===== config.mk =====
export PLATFORM = asap7
export DESIGN_NAME = uart_rx_deserializer
export DESIGN_NICKNAME = d
export VERILOG_FILES = /design/src/rtl/uart_rx_pkg.sv /design/src/rtl/uart_rx_deserializer_sync2.sv /design/src/rtl/uart_rx_deserializer.sv
export SDC_FILE = /design/constraint.sdc
export NUM_CORES = 1
export LEC_CHECK = 0
export BUFFER_PORTS_ARGS = -buffer_cell BUFx2_ASAP7_75t_R
export CORE_UTILIZATION = 35
export CORNER = TC
export CTS_CLUSTER_SIZE = 25
export DETAILED_ROUTE_END_ITERATION = 6
export PLACE_DENSITY = 0.52
export SLEW_MARGIN = 20
export SYNTH_ARGS = -nofsm -noshare
export SYNTH_HDL_FRONTEND = slang
export SYNTH_SLANG_ARGS = --single-unit
export TNS_END_PERCENT = 5

===== constraint.sdc =====
# times in ps, capacitances in fF
create_clock -name clk -period 310 [get_ports clk]
set_clock_uncertainty 10 [all_clocks]
set_input_delay 31 -clock clk [delete_from_list [all_inputs] [get_ports clk]]
set_output_delay 31 -clock clk [all_outputs]
set_load 0.5 [all_outputs]

===== src/rtl/uart_rx_pkg.sv =====
`default_nettype none
// ============================================================================
//  Module      : uart_rx_pkg
//  Description : Shared types and constants for the UART receive path.
//  Revision    : 1.0 - initial release
// ============================================================================
package uart_rx_pkg;

    // Receiver frame-tracking states; encoding fixed so debug captures stay stable.
    typedef enum logic [2:0] {
        IDLE   = 3'd0,
        START  = 3'd1,
        DATA   = 3'd2,
        PARITY = 3'd3,
        STOP   = 3'd4
    } rx_state_t;

    // Parity mode selectors
    localparam int PAR_NONE = 0;
    localparam int PAR_EVEN = 1;
    localparam int PAR_ODD  = 2;

endpackage
`default_nettype wire


===== src/rtl/uart_rx_deserializer_sync2.sv =====
`default_nettype none
// ============================================================================
//  Module      : rx_sync2
//  Description : Two-flop synchroniser for an asynchronous, idle-high line.
//                Resets to 1 so a freshly reset receiver sees an idle line.
//  Revision    : 1.0 - initial release
// ============================================================================
module rx_sync2 (
    input  logic clk,
    input  logic reset,
    input  logic d,
    output logic q
);

    logic r_meta;
    logic r_sync;

    // Two-stage capture of the asynchronous input
    always_ff @(posedge clk or posedge reset) begin
        if (reset) begin
            r_meta <= 1'b1;
            r_sync <= 1'b1;
        end else begin
            r_meta <= d;
            r_sync <= r_meta;
        end
    end

    assign q = r_sync;

endmodule
`default_nettype wire


===== src/rtl/uart_rx_deserializer.sv =====
`default_nettype none
// ============================================================================
//  Module      : uart_rx_deserializer
//  Description : Parametrised UART receive front end. Oversamples rx on
//                baud_tick, validates the start bit, samples each bit at its
//                mid-point, checks optional parity and 1/2 stop bits, and
//                hands frames over through a valid/ready holding register.
//  Revision    : 1.0 - initial release
// ============================================================================
module uart_rx_deserializer
    import uart_rx_pkg::*;
#(
    parameter int DATA_BITS   = 8,
    parameter int OVERSAMPLE  = 16,
    parameter int PARITY_MODE = 0,
    parameter int STOP_BITS   = 1
) (
    input  logic                 clk,
    input  logic                 reset,
    input  logic                 baud_tick,
    input  logic                 rx_en,
    input  logic                 rx,
    output logic [DATA_BITS-1:0] rx_data,
    output logic                 rx_valid,
    input  logic                 rx_ready,
    output logic                 parity_err,
    output logic                 frame_err,
    output logic                 overrun_err,
    output logic                 busy
);

    localparam int c_TW = $clog2(OVERSAMPLE);
    localparam int c_BW = $clog2(DATA_BITS + 1);

    localparam logic [c_TW-1:0] c_TICK_MID  = c_TW'(OVERSAMPLE / 2 - 1);
    localparam logic [c_TW-1:0] c_TICK_LAST = c_TW'(OVERSAMPLE - 1);
    localparam logic [c_BW-1:0] c_BIT_LAST  = c_BW'(DATA_BITS - 1);
    localparam logic [c_BW-1:0] c_STOP_LAST = c_BW'(STOP_BITS - 1);

    // Synchronised serial line
    logic w_rx_s;

    // Frame tracking state
    rx_state_t            r_state,        w_state_nxt;
    logic [c_TW-1:0]      r_tick_cnt,     w_tick_cnt_nxt;
    logic [c_BW-1:0]      r_bit_cnt,      w_bit_cnt_nxt;
    logic [DATA_BITS-1:0] r_shreg,        w_shreg_nxt;
    logic                 r_cur_par_err,  w_cur_par_err_nxt;
    logic                 r_cur_frm_err,  w_cur_frm_err_nxt;

    // Line must be seen high after enable before a start edge is accepted
    logic r_armed;

    logic w_par_expected;
    logic w_commit;
    logic w_commit_frm_err;
    logic w_pop;

    // Holding register
    logic [DATA_BITS-1:0] r_rx_data;
    logic                 r_rx_valid;
    logic                 r_parity_err;
    logic                 r_frame_err;
    logic                 r_overrun_err;

    rx_sync2 u_sync (
        .clk   (clk),
        .reset (reset),
        .d     (rx),
        .q     (w_rx_s)
    );

    // Expected parity bit for the assembled payload
    generate
        if (PARITY_MODE == PAR_ODD) begin : g_par_odd
            assign w_par_expected = ~^r_shreg;
        end else begin : g_par_even
            assign w_par_expected = ^r_shreg;
        end
    endgenerate

    // Arm on an observed high line so enabling mid-character waits for a real start edge
    always_ff @(posedge clk or posedge reset) begin
        if (reset) begin
            r_armed <= 1'b0;
        end else if (!rx_en) begin
            r_armed <= 1'b0;
        end else if (w_rx_s) begin
            r_armed <= 1'b1;
        end
    end

    // Frame state register
    always_ff @(posedge clk or posedge reset) begin
        if (reset) begin
            r_state       <= IDLE;
            r_tick_cnt    <= '0;
            r_bit_cnt     <= '0;
            r_shreg       <= '0;
            r_cur_par_err <= 1'b0;
            r_cur_frm_err <= 1'b0;
        end else begin
            r_state       <= w_state_nxt;
            r_tick_cnt    <= w_tick_cnt_nxt;
            r_bit_cnt     <= w_bit_cnt_nxt;
            r_shreg       <= w_shreg_nxt;
            r_cur_par_err <= w_cur_par_err_nxt;
            r_cur_frm_err <= w_cur_frm_err_nxt;
        end
    end

    // Next-state, counters, sampling and commit strobe
    always_comb begin
        w_state_nxt       = r_state;
        w_tick_cnt_nxt    = r_tick_cnt;
        w_bit_cnt_nxt     = r_bit_cnt;
        w_shreg_nxt       = r_shreg;
        w_cur_par_err_nxt = r_cur_par_err;
        w_cur_frm_err_nxt = r_cur_frm_err;
        w_commit          = 1'b0;
        w_commit_frm_err  = r_cur_frm_err;

        if (!rx_en) begin
            // Abort: discard the partial frame, leave the holding register alone
            w_state_nxt    = IDLE;
            w_tick_cnt_nxt = '0;
            w_bit_cnt_nxt  = '0;
        end else if (baud_tick) begin
            case (r_state)
                IDLE: begin
                    if (!w_rx_s && r_armed) begin
                        w_state_nxt       = START;
                        w_tick_cnt_nxt    = '0;
                        w_bit_cnt_nxt     = '0;
                        w_cur_par_err_nxt = 1'b0;
                        w_cur_frm_err_nxt = 1'b0;
                    end
                end
                START: begin
                    if (r_tick_cnt == c_TICK_MID) begin
                        w_tick_cnt_nxt = '0;
                        // A high line at mid start bit is a glitch, not a frame
                        w_state_nxt    = w_rx_s ? IDLE : DATA;
                    end else begin
                        w_tick_cnt_nxt = r_tick_cnt + 1'b1;
                    end
                end
                DATA: begin
                    if (r_tick_cnt == c_TICK_LAST) begin
                        w_tick_cnt_nxt = '0;
                        w_shreg_nxt    = {w_rx_s, r_shreg[DATA_BITS-1:1]};
                        if (r_bit_cnt == c_BIT_LAST) begin
                            w_bit_cnt_nxt = '0;
                            w_state_nxt   = (PARITY_MODE == PAR_NONE) ? STOP : PARITY;
                        end else begin
                            w_bit_cnt_nxt = r_bit_cnt + 1'b1;
                        end
                    end else begin
                        w_tick_cnt_nxt = r_tick_cnt + 1'b1;
                    end
                end
                PARITY: begin
                    if (r_tick_cnt == c_TICK_LAST) begin
                        w_tick_cnt_nxt    = '0;
                        w_cur_par_err_nxt = (w_rx_s != w_par_expected);
                        w_state_nxt       = STOP;
                    end else begin
                        w_tick_cnt_nxt = r_tick_cnt + 1'b1;
                    end
                end
                STOP: begin
                    if (r_tick_cnt == c_TICK_LAST) begin
                        w_tick_cnt_nxt    = '0;
                        w_cur_frm_err_nxt = r_cur_frm_err | ~w_rx_s;
                        if (r_bit_cnt == c_STOP_LAST) begin
                            // Commit on the last stop sample; a low line restarts from IDLE
                            w_commit         = 1'b1;
                            w_commit_frm_err = r_cur_frm_err | ~w_rx_s;
                            w_bit_cnt_nxt    = '0;
                            w_state_nxt      = IDLE;
                        end else begin
                            w_bit_cnt_nxt = r_bit_cnt + 1'b1;
                        end
                    end else begin
                        w_tick_cnt_nxt = r_tick_cnt + 1'b1;
                    end
                end
                default: begin
                    w_state_nxt    = IDLE;
                    w_tick_cnt_nxt = '0;
                    w_bit_cnt_nxt  = '0;
                end
            endcase
        end
    end

    assign w_pop = r_rx_valid & rx_ready;

    // Holding register: load on commit when free or being popped, else flag overrun
    always_ff @(posedge clk or posedge reset) begin
        if (reset) begin
            r_rx_data     <= '0;
            r_rx_valid    <= 1'b0;
            r_parity_err  <= 1'b0;
            r_frame_err   <= 1'b0;
            r_overrun_err <= 1'b0;
        end else begin
            r_overrun_err <= 1'b0;
            if (w_commit && (!r_rx_valid || w_pop)) begin
                r_rx_data    <= r_shreg;
                r_parity_err <= r_cur_par_err;
                r_frame_err  <= w_commit_frm_err;
                r_rx_valid   <= 1'b1;
            end else begin
                if (w_commit) begin
                    r_overrun_err <= 1'b1;
                end
                if (w_pop) begin
                    r_rx_valid <= 1'b0;
                end
            end
        end
    end

    assign rx_data     = r_rx_data;
    assign rx_valid    = r_rx_valid;
    assign parity_err  = r_parity_err;
    assign frame_err   = r_frame_err;
    assign overrun_err = r_overrun_err;
    assign busy        = (r_state != IDLE);

endmodule
`default_nettype wire

After elaboration in Yosys (flattened, before gate mapping)
Index checks and enable logic that the tools add are counted.
{"block": "classes", "add_sub_neg": 2, "eq_ne": 21, "n_mux": 45, "bitwise": 3, "reduce_logical": 20}
{"op": "2-to-1 mux 4 bit", "count": 11}
{"op": "2-to-1 mux 3 bit", "count": 9}
{"op": "inequality test 3 bit (second input constant)", "count": 7}
{"op": "2-to-1 mux 1 bit", "count": 19}
{"op": "case mux 4 bit (4 select lines)", "count": 1}
{"op": "case mux 3 bit (5 select lines)", "count": 1}
{"op": "AND reduction 5 bit", "count": 3}
{"op": "case mux 4 bit (3 select lines)", "count": 1}
{"op": "inequality test 2 bit (second input constant)", "count": 5}
{"op": "adder 4 x 1 -> 4 bit (second input constant)", "count": 2}
{"op": "equality test 4 x 3 -> 1 bit (second input constant)", "count": 2}
{"op": "AND reduction 8 bit", "count": 1}
{"op": "XOR reduction 8 bit", "count": 1}
{"op": "equality test 3 x 2 -> 1 bit (second input constant)", "count": 2}
{"op": "nonzero test 2 bit", "count": 3}
{"op": "equality test 4 bit (second input constant)", "count": 1}
{"op": "logical NOT 4 bit", "count": 1}
{"op": "case mux 1 bit (2 select lines)", "count": 2}
{"op": "AND reduction 4 bit", "count": 1}
{"op": "equality test 3 x 1 -> 1 bit (second input constant)", "count": 1}
{"op": "equality test 3 bit (second input constant)", "count": 1}
{"op": "logical NOT 3 bit", "count": 1}
{"op": "nonzero test 3 bit", "count": 1}
{"op": "OR reduction 3 bit", "count": 1}
{"op": "11 further kinds", "count": 13}
{"block": "totals", "regBits": 36, "in_bits": 6, "out_inout_bits": 13, "elab_cells": 105}

Logic depth before layout (Yosys ltp)
Gate-level depths: netlist of run 1.
{"block": "logic_depth", "word_depth": 8, "depth_mapped": 8}

Hierarchy
A second synthesis of run 1 with hierarchy kept.
{"block": "unflattened", "cells_unflattened": 202, "hier_area_um2": 28.854}
{"module": "uart_rx_deserializer", "n_inst": 1, "cells_per_inst": 196, "area_each_um2": 27.833, "seq_area_each_um2": 12.889}
{"module": "rx_sync2", "n_inst": 1, "cells_per_inst": 6, "area_each_um2": 1.021, "seq_area_each_um2": 0.758}

Worst setup path after synthesis of run 1
No wires, ideal clock.
{"block": "synth_timing", "kind": "flip-flop to flip-flop", "start": "reg r_tick_cnt[0]", "end": "reg r_bit_cnt[0]", "arrival_time_ps": 245.5, "t_required_ps": 281.2, "path_slack_ps": 35.6, "path_stages_with_launch": 7, "path_buffers": 1, "synth_period_minus_slack_ps": 274.4, "cell_sequence": "DFFASRHQNx1 > OR3x1 > NOR2x1 > OA211x2 > BUFx6f > AND5x1 > AO21x2"}
{"block": "synth_between", "elab_chain_cells": 3, "elab_cells_between_ends": 4, "cone_classes": "3 x eq/ne; 1 x reduce/logical"}
{"item": "start: declaration", "line_no": "uart_rx_deserializer.sv:45", "rtl": "logic [c_TW-1:0] r_tick_cnt, w_tick_cnt_nxt;"}
{"item": "start signal: assignment", "line_no": "uart_rx_deserializer.sv:104", "rtl": "r_tick_cnt <= w_tick_cnt_nxt;"}
{"item": "equality test 4 bit (*)", "line_no": "uart_rx_deserializer.sv:149, uart_rx_deserializer.sv:172"}
{"item": "inequality test 3 bit (no source line)"}
{"item": "AND reduction 5 bit (no source line) (*)"}
{"item": "end signal: assignment", "line_no": "uart_rx_deserializer.sv:105", "rtl": "r_bit_cnt <= w_bit_cnt_nxt;"}
{"item": "end: declaration", "line_no": "uart_rx_deserializer.sv:46", "rtl": "logic [c_BW-1:0] r_bit_cnt, w_bit_cnt_nxt;"}
Mark *: on every way between the ends. The rest lies on a longest branch, timed or not.
A chain may end at the register's enable or synchronous reset.

Final worst setup path of run 1
{"block": "layout_timing", "start": "reg r_state[0]", "end": "reg r_bit_cnt[0]"}
{"block": "layout_between", "elab_chain_cells": 5, "elab_cells_between_ends": 14, "cone_classes": "8 x eq/ne; 3 x mux; 3 x reduce/logical"}
{"item": "start: declaration", "line_no": "uart_rx_deserializer.sv:44", "rtl": "rx_state_t r_state, w_state_nxt;"}
{"item": "start signal: assignment", "line_no": "uart_rx_deserializer.sv:103", "rtl": "r_state <= w_state_nxt;"}
{"item": "equality test 3 x 2 -> 1 bit / equality test 3 x 1 -> 1 bit (equally long branches)", "line_no": "uart_rx_deserializer.sv:129", "rtl": "case (r_state)"}
{"item": "OR reduction 2 bit (no source line)"}
{"item": "case mux 4 bit (4 select lines)", "line_no": "uart_rx_deserializer.sv:129"}
{"item": "2-to-1 mux 4 bit", "line_no": "uart_rx_deserializer.sv:128", "rtl": "end else if (baud_tick) begin"}
{"item": "2-to-1 mux 4 bit", "line_no": "uart_rx_deserializer.sv:123", "rtl": "if (!rx_en) begin"}
Parallel ways exist; a longest one is shown, timed or not. The select of a mux whose other input is x is not followed.

==> flow_metrics.env, run 1 <==
export IMPL_critPathArrivalTime_ps=321
export IMPL_final_max_tran_viols=0
export IMPL_synth_xor_xnor_area_share=0.0462
export IMPL_cts_post_setup_buffers_inserted=0
export IMPL_synth_seq_area_share=0.437
export IMPL_dr_first_iter_drc_count=42
export IMPL_chipHeight_um=11.4
export IMPL_pin_count=19
export IMPL_max_slew_margin_rel=0.452
export IMPL_port_buffers=18
export IMPL_post_synth_and_or_nand_nor_area_fraction=0.236
export IMPL_timing_critical_path_to_type="register"
export IMPL_finish_utilization=0.428
export IMPL_yosys_register_bits=36
export IMPL_grt_pass1_vias=1900
export IMPL_worstSetupStartpointType="register"
export IMPL_cts_buffers_inserted=5
export IMPL_run_status="finished clean"
export IMPL_crit_fanout=9
export IMPL_layout_filler_cells=460
export IMPL_grt_remaining_overflow=0
export IMPL_ir_worst_vdd_mv=2.50
export IMPL_initial_utilization=0.362
export IMPL_synth_comb_area_leader="simple AND/OR/NAND/NOR gates"
export IMPL_max_slew_worst_pin_slew_ps=175
export IMPL_flow_area_growth_from_synthesis_pct=18.3
export IMPL_wire_per_inst_um=1.62
export IMPL_syn_avg_cell_area_um2=0.147
export IMPL_dpl_instance_area_um2=35.9
export IMPL_reg2reg_depth=5
export IMPL_ctsResizeCount=0
export IMPL_finalNetCount=284
export IMPL_fin_crit_ps=294
export IMPL_remaining_drc_errors=0
export IMPL_clk_latency_ps=53
export IMPL_core_region_area_um2=86.3
export IMPL_antenna_left=0
export IMPL_clock_sinks=36
export IMPL_cts_path_max_buffers=2
export IMPL_place_hpwl_um=430
export IMPL_synthesis_instances=212
export IMPL_first_pass_grt_wire_length_um=926
export IMPL_pin_count_of_the_biggest_net_entering_global_routing=20
export IMPL_final_min_period_over_clock_period=0.947
export IMPL_finalInstanceArea_um2=36.9
export IMPL_synth_top_area_cell="DFFASRHQNx1"
export IMPL_power_leakage_uw=0.0279
export IMPL_ctsRootBufferMaster="BUFx2"
export IMPL_yosys_cell_types_count=37
export IMPL_synth_compound_gate_area_share=0.204
export IMPL_setup_violations=0
export IMPL_clock_slew_seen_by_the_registers_of_the_worst_setup_and_hold_paths_ps=36
export IMPL_worstPathRequired_ps=337
export IMPL_count_of_final_hold_check_violations=0
export IMPL_pwr_dens_nw_per_um2=9800
export IMPL_insertedDiodeCount=0
export IMPL_tritoncts_clock_tree="built"
export IMPL_rsz0062_at_grt="no"
export IMPL_setup_tns_final_ps=0
export IMPL_track_usage=0.0548
export IMPL_h_tree_depth=2
export IMPL_synthesis_yosys_warnings=1
export IMPL_ys_async_sr_fraction=1.00
export IMPL_drive_above_1_share=0.351
export IMPL_total_vias_in_the_final_route=2071
export IMPL_worst_min_path_class="input port to async pin"
export IMPL_placementRows=34
export IMPL_netlist_area_before_placement_um2=31.2
export IMPL_yosysTopAreaCellShare=0.437
export IMPL_cts_hold_fix_buffers=4
export IMPL_critPathKind="register to register"
export IMPL_synth_main_ff_cell="DFFASRHQNx1"
export IMPL_routabilityCongestion=0.550
export IMPL_drt_total_wl_um=561
export IMPL_max_freq_mhz=3410
export IMPL_maxCapViolations=0
export IMPL_die_area_um2=131
export IMPL_route_detailed_vias_per_inst=5.97
export IMPL_synth_adder_area_share=0
export IMPL_drtPass1Iterations=5
export IMPL_post_synth_main_area_contributors="DFFASRHQNx1 44%, NAND2x1 5.0%, OA21x2 4.9%"
export IMPL_die_w_um=11.4
placed cells by master (no fill, tap or decap), types with 9 or more instances in the layout:
master       count
AND2x2          13
AND3x1          12
AOI21x1         13
BUFx2           28
DFFASRHQNx1     36
INVx1           26
NAND2x1         18
OA21x2          15
OR3x1            9
TIEHIx1         36
kinds of logic after synthesis:
| logic type | Yosys count |
|---|---|
| buffers and inverters | 36 |
| xor gates and xnor gates | 9 |
| AOI/OAI and AO/OA | 54 |
| other | 1 |
| and+or+nand+nor | 76 |
| DFF | 36 |
final timing paths:
path	start	end	slack (ps)
min in group clk	rx_en	r_armed	12
max in group asynchronous	reset	r_shreg[6]	195
min	reset	r_shreg[1]	5
min reg2reg	u_sync.r_meta	u_sync.q	35
max	r_state[0]	r_bit_cnt[0]	16
max reg2reg	r_state[0]	r_bit_cnt[0]	16
cells in the mapped netlist (3+ instances only):
master / instances
BUFx6f: 7
OA211x2: 3
NOR2x1: 4
AND4x1: 3
OAI21x1: 5
OR3x1: 9
OA21x2: 15
XNOR2x2: 8
OR2x2: 3
AOI21x1: 13
DFFASRHQNx1: 36
AO21x1: 7
AND2x2: 13
AND5x1: 3
AND3x1: 12
AND4x2: 3
INVx1: 26
NAND2x1: 18
final cells by class:
type | instances | area, um^2 | area share
timing repair buffer | 32 | 2.60 | 0.0703
tap | 68 | 1.98 | 0.0537
tie | 36 | 1.57 | 0.0426
sequential | 36 | 13.6 | 0.370
clock inverter | 1 | 0.0875 | 0.00237
multi-input combinational | 139 | 15.2 | 0.411
inverter | 28 | 1.25 | 0.0340
clock buffer | 7 | 0.612 | 0.0166
critical path: stages (launching register included):
cell and delay, ps:
DFFASRHQNx1 95, AND2x4 40, NAND2x1 19, OA211x2 49, AND5x1 45, AO21x2 18
power breakdown:
| part | internal, uW | total, uW | leakage (uW) | switching [uW] |
|---|---|---|---|---|
| sequential | 111 | 127 | 0.00589 | 16.4 |
| clock | 31.9 | 79.5 | 0.000750 | 47.7 |
| combinational | 70.8 | 155 | 0.0213 | 84.2 |
metrics by stage:
step	power [uW]	instances	setup slack [ps]	hold slack (ps)
after detailed placement	284	335	24.7	26.5
after global routing	377	347	8.92	5.64
final	362	347	16.4	5.01
after CTS	364	347	18.5	5.20
after floorplan	269	247	35.6	10.6
after global placement	286	335	24.9	26.5
sequential cells by signal, indices dropped and copies added, names as in the netlist:
register       cells
r_tick_cnt         4
frame_err          1
r_cur_par_err      1
r_cur_frm_err      1
r_state            3
r_bit_cnt          4
rx_valid           1
u_sync.r_meta      1
overrun_err        1
parity_err         1
r_armed            1
rx_data            8
u_sync.q           1
r_shreg            8
metal layers:
metal / vias to the layer above / global-route usage / wire (um)
M1: 814 / - / -
M6: 0 / 0 / 0
M5: 0 / 0.0152 / 10
M2: 1182 / 0.138 / 255
M3: 61 / 0.101 / 270
M7: - / 0 / 0
M4: 14 / 0.0147 / 24
(Power assumes the default switching activity.)
==> run 2, diff against run 1 <==
REMOVE_ABC_BUFFERS = 1   (was unset)
==> run 2 against run 1 <==
Compared with the run above:
- sequential cell count unchanged
- clock power increased by 3.3%
- fmax decreased by 0.88%
- die area unchanged
- routed wire length increased by 0.36%
- count of clock-buffer cells in the layout unchanged
- critical path type unchanged
- combinational power about the same
- power increased by 1.4%
- critical path depth unchanged
- hold slack improved by 4.7 ps
- highest routed layer unchanged
- register-to-register slack got worse by 3 ps
- global-route usage decreased by 0.12 points
==> flow_metrics.env, run 2 (synthesis results as in run 1) <==
export IMPL_final_hold_worst_slack_ps=9.73
export IMPL_insertedDiodeCount=0
export IMPL_ctsResizeCount=0
export IMPL_power_sequential_fraction=0.348
export IMPL_drt_total_wl_um=563
export IMPL_worst_path_largest_cell_delay_ps=96
export IMPL_die_w_um=11.4
export IMPL_wire_per_inst_um=1.61
export IMPL_chipHeight_um=11.4
export IMPL_flow_area_growth_from_synthesis_pct=19.0
export IMPL_cts_path_max_buffers=2
export IMPL_setup_ws_ps=13.8
export IMPL_layout_filler_cells=464
export IMPL_fin_crit_ps=296
export IMPL_worstPathRequired_ps=337
export IMPL_route_detailed_vias_per_inst=6.05
export IMPL_grt_pass1_vias=1924
export IMPL_dr_first_iter_drc_count=62
export IMPL_critPathArrivalTime_ps=323
export IMPL_mostFrequentLayoutCells="36 x DFFASRHQNx1, 36 x TIEHIx1, 30 x BUFx2, 26 x INVx1, 18 x NAND2x1"
export IMPL_worstSetupStartpointType="register"
export IMPL_power_combinational_fraction=0.428
export IMPL_setup_violations=0
export IMPL_place_hpwl_um=425
export IMPL_h_tree_depth=2
export IMPL_m4_wirelength_um=35
export IMPL_finish_utilization=0.431
export IMPL_timing_critical_path_to_type="register"
export IMPL_net_switching_component_of_the_power_uw=149
export IMPL_timing_reg2reg_setup_slack_ps=14
export IMPL_max_slew_margin_rel=0.566
export IMPL_crit_buf_inv=0
export IMPL_ctsRootBufferMaster="BUFx2"
export IMPL_rsz0062_at_grt="no"
export IMPL_port_buffers=18
export IMPL_setup_tns_final_ps=0
export IMPL_placementRows=34
export IMPL_timing_rr_end="r_bit_cnt[0]"
export IMPL_clk_latency_ps=54
export IMPL_count_of_final_hold_check_violations=0
export IMPL_p_int_uw=218
export IMPL_die_area_um2=131
export IMPL_power_leakage_uw=0.0285
export IMPL_final_min_period_over_clock_period=0.955
export IMPL_pre_cts_ws_ps=24.8
export IMPL_m2Wirelength_um=243
export IMPL_core_region_area_um2=86.3
export IMPL_swShare=0.406
export IMPL_routabilityCongestion=0.533
export IMPL_reg2reg_from="r_state[0]"
export IMPL_critPathTopFamily="simple AND/OR/NAND/NOR gates"
export IMPL_max_freq_mhz=3380
export IMPL_final_max_tran_viols=0
export IMPL_cts_hold_fix_buffers=6
export IMPL_grt_remaining_overflow=0
export IMPL_clock_power_share=0.223
export IMPL_max_slew_worst_pin_slew_ps=139
export IMPL_ir_worst_vdd_mv=2.43
export IMPL_worst_min_path_class="input port to async pin"
export IMPL_clock_slew_seen_by_the_registers_of_the_worst_setup_and_hold_paths_ps=38
export IMPL_first_pass_grt_wire_length_um=914
export IMPL_drive_above_1_share=0.358
export IMPL_maxCapViolations=0
export IMPL_track_usage=0.0536
export IMPL_timing_critical_path_slowest_stage_cell="DFFASRHQNx1"
export IMPL_drtPass1Iterations=3
export IMPL_pwr_dens_nw_per_um2=9880
export IMPL_finalNetCount=287
export IMPL_crit_fanout=9
export IMPL_routed_wl_m3_um=271
export IMPL_run_status="finished clean"
export IMPL_cts_buffers_inserted=5
export IMPL_clock_sinks=36
export IMPL_pin_count=19
export IMPL_pin_count_of_the_biggest_net_entering_global_routing=24
export IMPL_initial_utilization=0.362
export IMPL_antenna_left=0
export IMPL_tritoncts_clock_tree="built"
export IMPL_critPathKind="register to register"
export IMPL_total_vias_in_the_final_route=2116
export IMPL_reg2reg_depth=5
export IMPL_cts_post_setup_buffers_inserted=0
export IMPL_critical_path_cell_chain="AND2x4 > NAND2x1 > OA211x2 > AND5x1 > AO21x2"
export IMPL_remaining_drc_errors=0
run 2: cell count changes in the layout (fill, tap and decap cells not counted), sizes merged:
cell  previous run  this run
BUF             39        42
run 2: layout make-up:
cell class              instances  area, um^2  share of cell area
clock buffers                   7       0.642              0.0173
clock inverters                 1      0.0729             0.00196
inverters                      28        1.25              0.0337
multi-input cells             139        15.2               0.408
flip-flops and latches         36        13.6               0.367
well taps                      68        1.98              0.0533
tie cells                      36        1.57              0.0424
repair buffers                 35        2.83              0.0761
run 2: worst max path at each step:
stage,cells past startpoint,endpoint,start
floorplan,4,parity_err,r_state[2]
global placement,5,r_bit_cnt[2],r_state[0]
detailed placement,5,r_bit_cnt[2],r_state[0]
CTS,5,r_bit_cnt[0],r_state[0]
global route,5,r_bit_cnt[2],r_state[0]
finish,5,r_bit_cnt[0],r_state[0]
run 2: per-stage QoR:
| step | area, um^2 | std cells | power (uW) |
|---|---|---|---|
| floorplan | 31.7 | 239 | 256 |
| global placement | 36.0 | 336 | 287 |
| detailed placement | 36.0 | 336 | 286 |
| CTS | 37.2 | 350 | 368 |
| global route | 37.2 | 350 | 381 |
| finish | 37.2 | 350 | 367 |
run 2: layer usage:
| layer | part of all wire | track usage | up-vias |
|---|---|---|---|
| M3 | 0.48 | 0.103 | 91 |
| M5 | 0.023 | 0.0168 | 0 |
| M2 | 0.43 | 0.125 | 1193 |
| M6 | 0 | 0 | 0 |
| M7 | 0 | 0 | - |
| M4 | 0.062 | 0.0177 | 12 |
| M1 | - | - | 820 |
run 2: power by group through the flow:
stage | Combinational, uW | Sequential, uW | Clock [uW]
after floorplan | 121 | 135 | 0
after global placement | 156 | 131 | 0
after detailed placement | 155 | 132 | 0
after CTS | 157 | 128 | 83.9
after global routing | 164 | 129 | 87.9
final | 157 | 128 | 82.1
run 2: worst register-to-register path: stages, from the launching register on:
cell and delay, ps:
DFFASRHQNx1 96, AND2x4 40, NAND2x1 19, OA211x2 48, AND5x1 48, AO21x2 18
==> run 3, diff against run 2 <==
MAX_ROUTING_LAYER = M5   (was unset)
RECOVER_POWER = 100   (was unset)
==> run 3 against run 2 <==
Compared with the run above:
- final area down 0.55%
- final cell count unchanged
- register-to-register slack about the same
==> flow_metrics.env, run 3 (synthesis results as in run 1) <==
export IMPL_port_buffers=18
export IMPL_reg2reg_depth=5
export IMPL_clk_latency_ps=54
export IMPL_timing_rr_end="r_bit_cnt[0]"
export IMPL_clock_sinks=36
export IMPL_die_w_um=11.4
export IMPL_timing_reg2reg_setup_slack_ps=15
export IMPL_cts_hold_fix_buffers=6
export IMPL_post_layout_nonfiller_instances=350
export IMPL_seqCellArea_um2=13.6
export IMPL_mostFrequentLayoutCells="36 x DFFASRHQNx1, 36 x TIEHIx1, 35 x BUFx2, 27 x INVx1, 18 x NAND2x1"
export IMPL_wire_per_inst_um=1.64
export IMPL_fin_crit_ps=295
export IMPL_critPathKind="register to register"
export IMPL_setup_violations=0
export IMPL_max_freq_mhz=3390
export IMPL_core_region_area_um2=86.3
export IMPL_maxCapViolations=0
export IMPL_m2Wirelength_um=257
export IMPL_layout_filler_cells=459
export IMPL_final_max_tran_viols=0
export IMPL_critPathArrivalTime_ps=322
export IMPL_remaining_drc_errors=0
export IMPL_ctsResizeCount=0
export IMPL_cts_post_setup_buffers_inserted=0
export IMPL_max_slew_worst_pin_slew_ps=136
export IMPL_finish_utilization=0.429
export IMPL_count_of_final_hold_check_violations=0
export IMPL_crit_fanout=9
export IMPL_m4_wirelength_um=35
export IMPL_routabilityCongestion=0.572
export IMPL_setup_tns_final_ps=0
export IMPL_final_hold_worst_slack_ps=9.38
export IMPL_routed_wl_m3_um=263
export IMPL_placementRows=34
export IMPL_rsz0062_at_grt="no"
export IMPL_timing_critical_path_to_type="register"
export IMPL_flow_area_growth_from_synthesis_pct=18.4
export IMPL_antenna_left=0
export IMPL_pin_count=19
export IMPL_dr_first_iter_drc_count=76
export IMPL_final_min_period_over_clock_period=0.952
export IMPL_first_pass_grt_wire_length_um=929
export IMPL_pin_count_of_the_biggest_net_entering_global_routing=24
export IMPL_cts_path_max_buffers=2
export IMPL_ir_worst_vdd_mv=2.26
export IMPL_total_area_of_multi_input_combinational_cells_um2=15.2
export IMPL_track_usage=0.0709
export IMPL_worst_min_path_class="input port to async pin"
export IMPL_power_leakage_uw=0.0279
export IMPL_drtPass1Iterations=3
export IMPL_reg2reg_from="r_state[0]"
export IMPL_drt_total_wl_um=573
export IMPL_initial_utilization=0.362
export IMPL_clock_slew_seen_by_the_registers_of_the_worst_setup_and_hold_paths_ps=36
export IMPL_drive_above_1_share=0.355
export IMPL_total_vias_in_the_final_route=2100
export IMPL_dpl_cell_count=336
export IMPL_cts_buffers_inserted=5
export IMPL_h_tree_depth=2
export IMPL_place_hpwl_um=425
export IMPL_grt_pass1_vias=1912
export IMPL_route_detailed_vias_per_inst=6.00
export IMPL_tritoncts_clock_tree="built"
export IMPL_run_status="finished clean"
export IMPL_die_area_um2=131
export IMPL_pwr_dens_nw_per_um2=9880
export IMPL_max_slew_margin_rel=0.574
export IMPL_finalNetCount=287
export IMPL_ctsRootBufferMaster="BUFx2"
export IMPL_worstSetupStartpointType="register"
export IMPL_insertedDiodeCount=0
export IMPL_worstPathRequired_ps=337
export IMPL_grt_remaining_overflow=0
export IMPL_chipHeight_um=11.4
run 3: changes by cell type in the layout (fill, tap and decap cells not counted):
cell,change
INVx1,+1
INVx2,-1
BUFx6f,-2
BUFx3,-3
BUFx2,+5
run 3: power by group:
group | leakage, uW | internal, uW | switching, uW
Combinational | 0.0212 | 71.1 | 84.7
Clock | 0.000793 | 34.3 | 48.0
Sequential | 0.00589 | 111 | 16.3
run 3: per-layer routing:
layer	track usage	up-vias	share of wire
M1	-	820	-
M2	0.135	1177	0.45
M3	0.0998	85	0.46
M4	0.0165	18	0.061
M5	0.0165	0	0.026
M6	-	0	0
M7	-	-	0
run 3: layout make-up:
type,count,share of cell area
Tie cell,36,0.0426
Timing Repair Buffer,35,0.0714
Sequential cell,36,0.369
Clock inverter,1,0.00197
Inverter,28,0.0335
Clock buffer,7,0.0174
Multi-Input combinational cell,139,0.410
Tap cell,68,0.0536
run 3: stage by stage:
step / area [um^2] / total power, uW / worst slack [ps]
floorplan: 31.7 / 256 / -21.6
global route: 37.0 / 379 / 6.58
finish: 37.0 / 365 / 14.8
detailed placement: 36.0 / 287 / 23.7
CTS: 37.2 / 370 / 15.1
global placement: 36.0 / 287 / 26.3
run 3: worst max-delay path by stage:
stage	from	end	slack (ps)	cells after the start
6_report	r_state[0]	r_bit_cnt[0]	15	5
5_1_grt	r_state[0]	r_bit_cnt[0]	7	5
4_1_cts	r_state[0]	r_bit_cnt[2]	15	5
3_5_place_dp	r_state[0]	r_bit_cnt[2]	24	5
3_3_place_gp	r_state[0]	r_bit_cnt[2]	26	5
2_1_floorplan	r_state[2]	parity_err	-22	4
run 3: worst max-delay path, cell delays in order (launching register included):
cell and delay (ps):
DFFASRHQNx1 96, AND2x4 40, NAND2x1 19, OA211x2 49, AND5x1 45, AO21x2 18
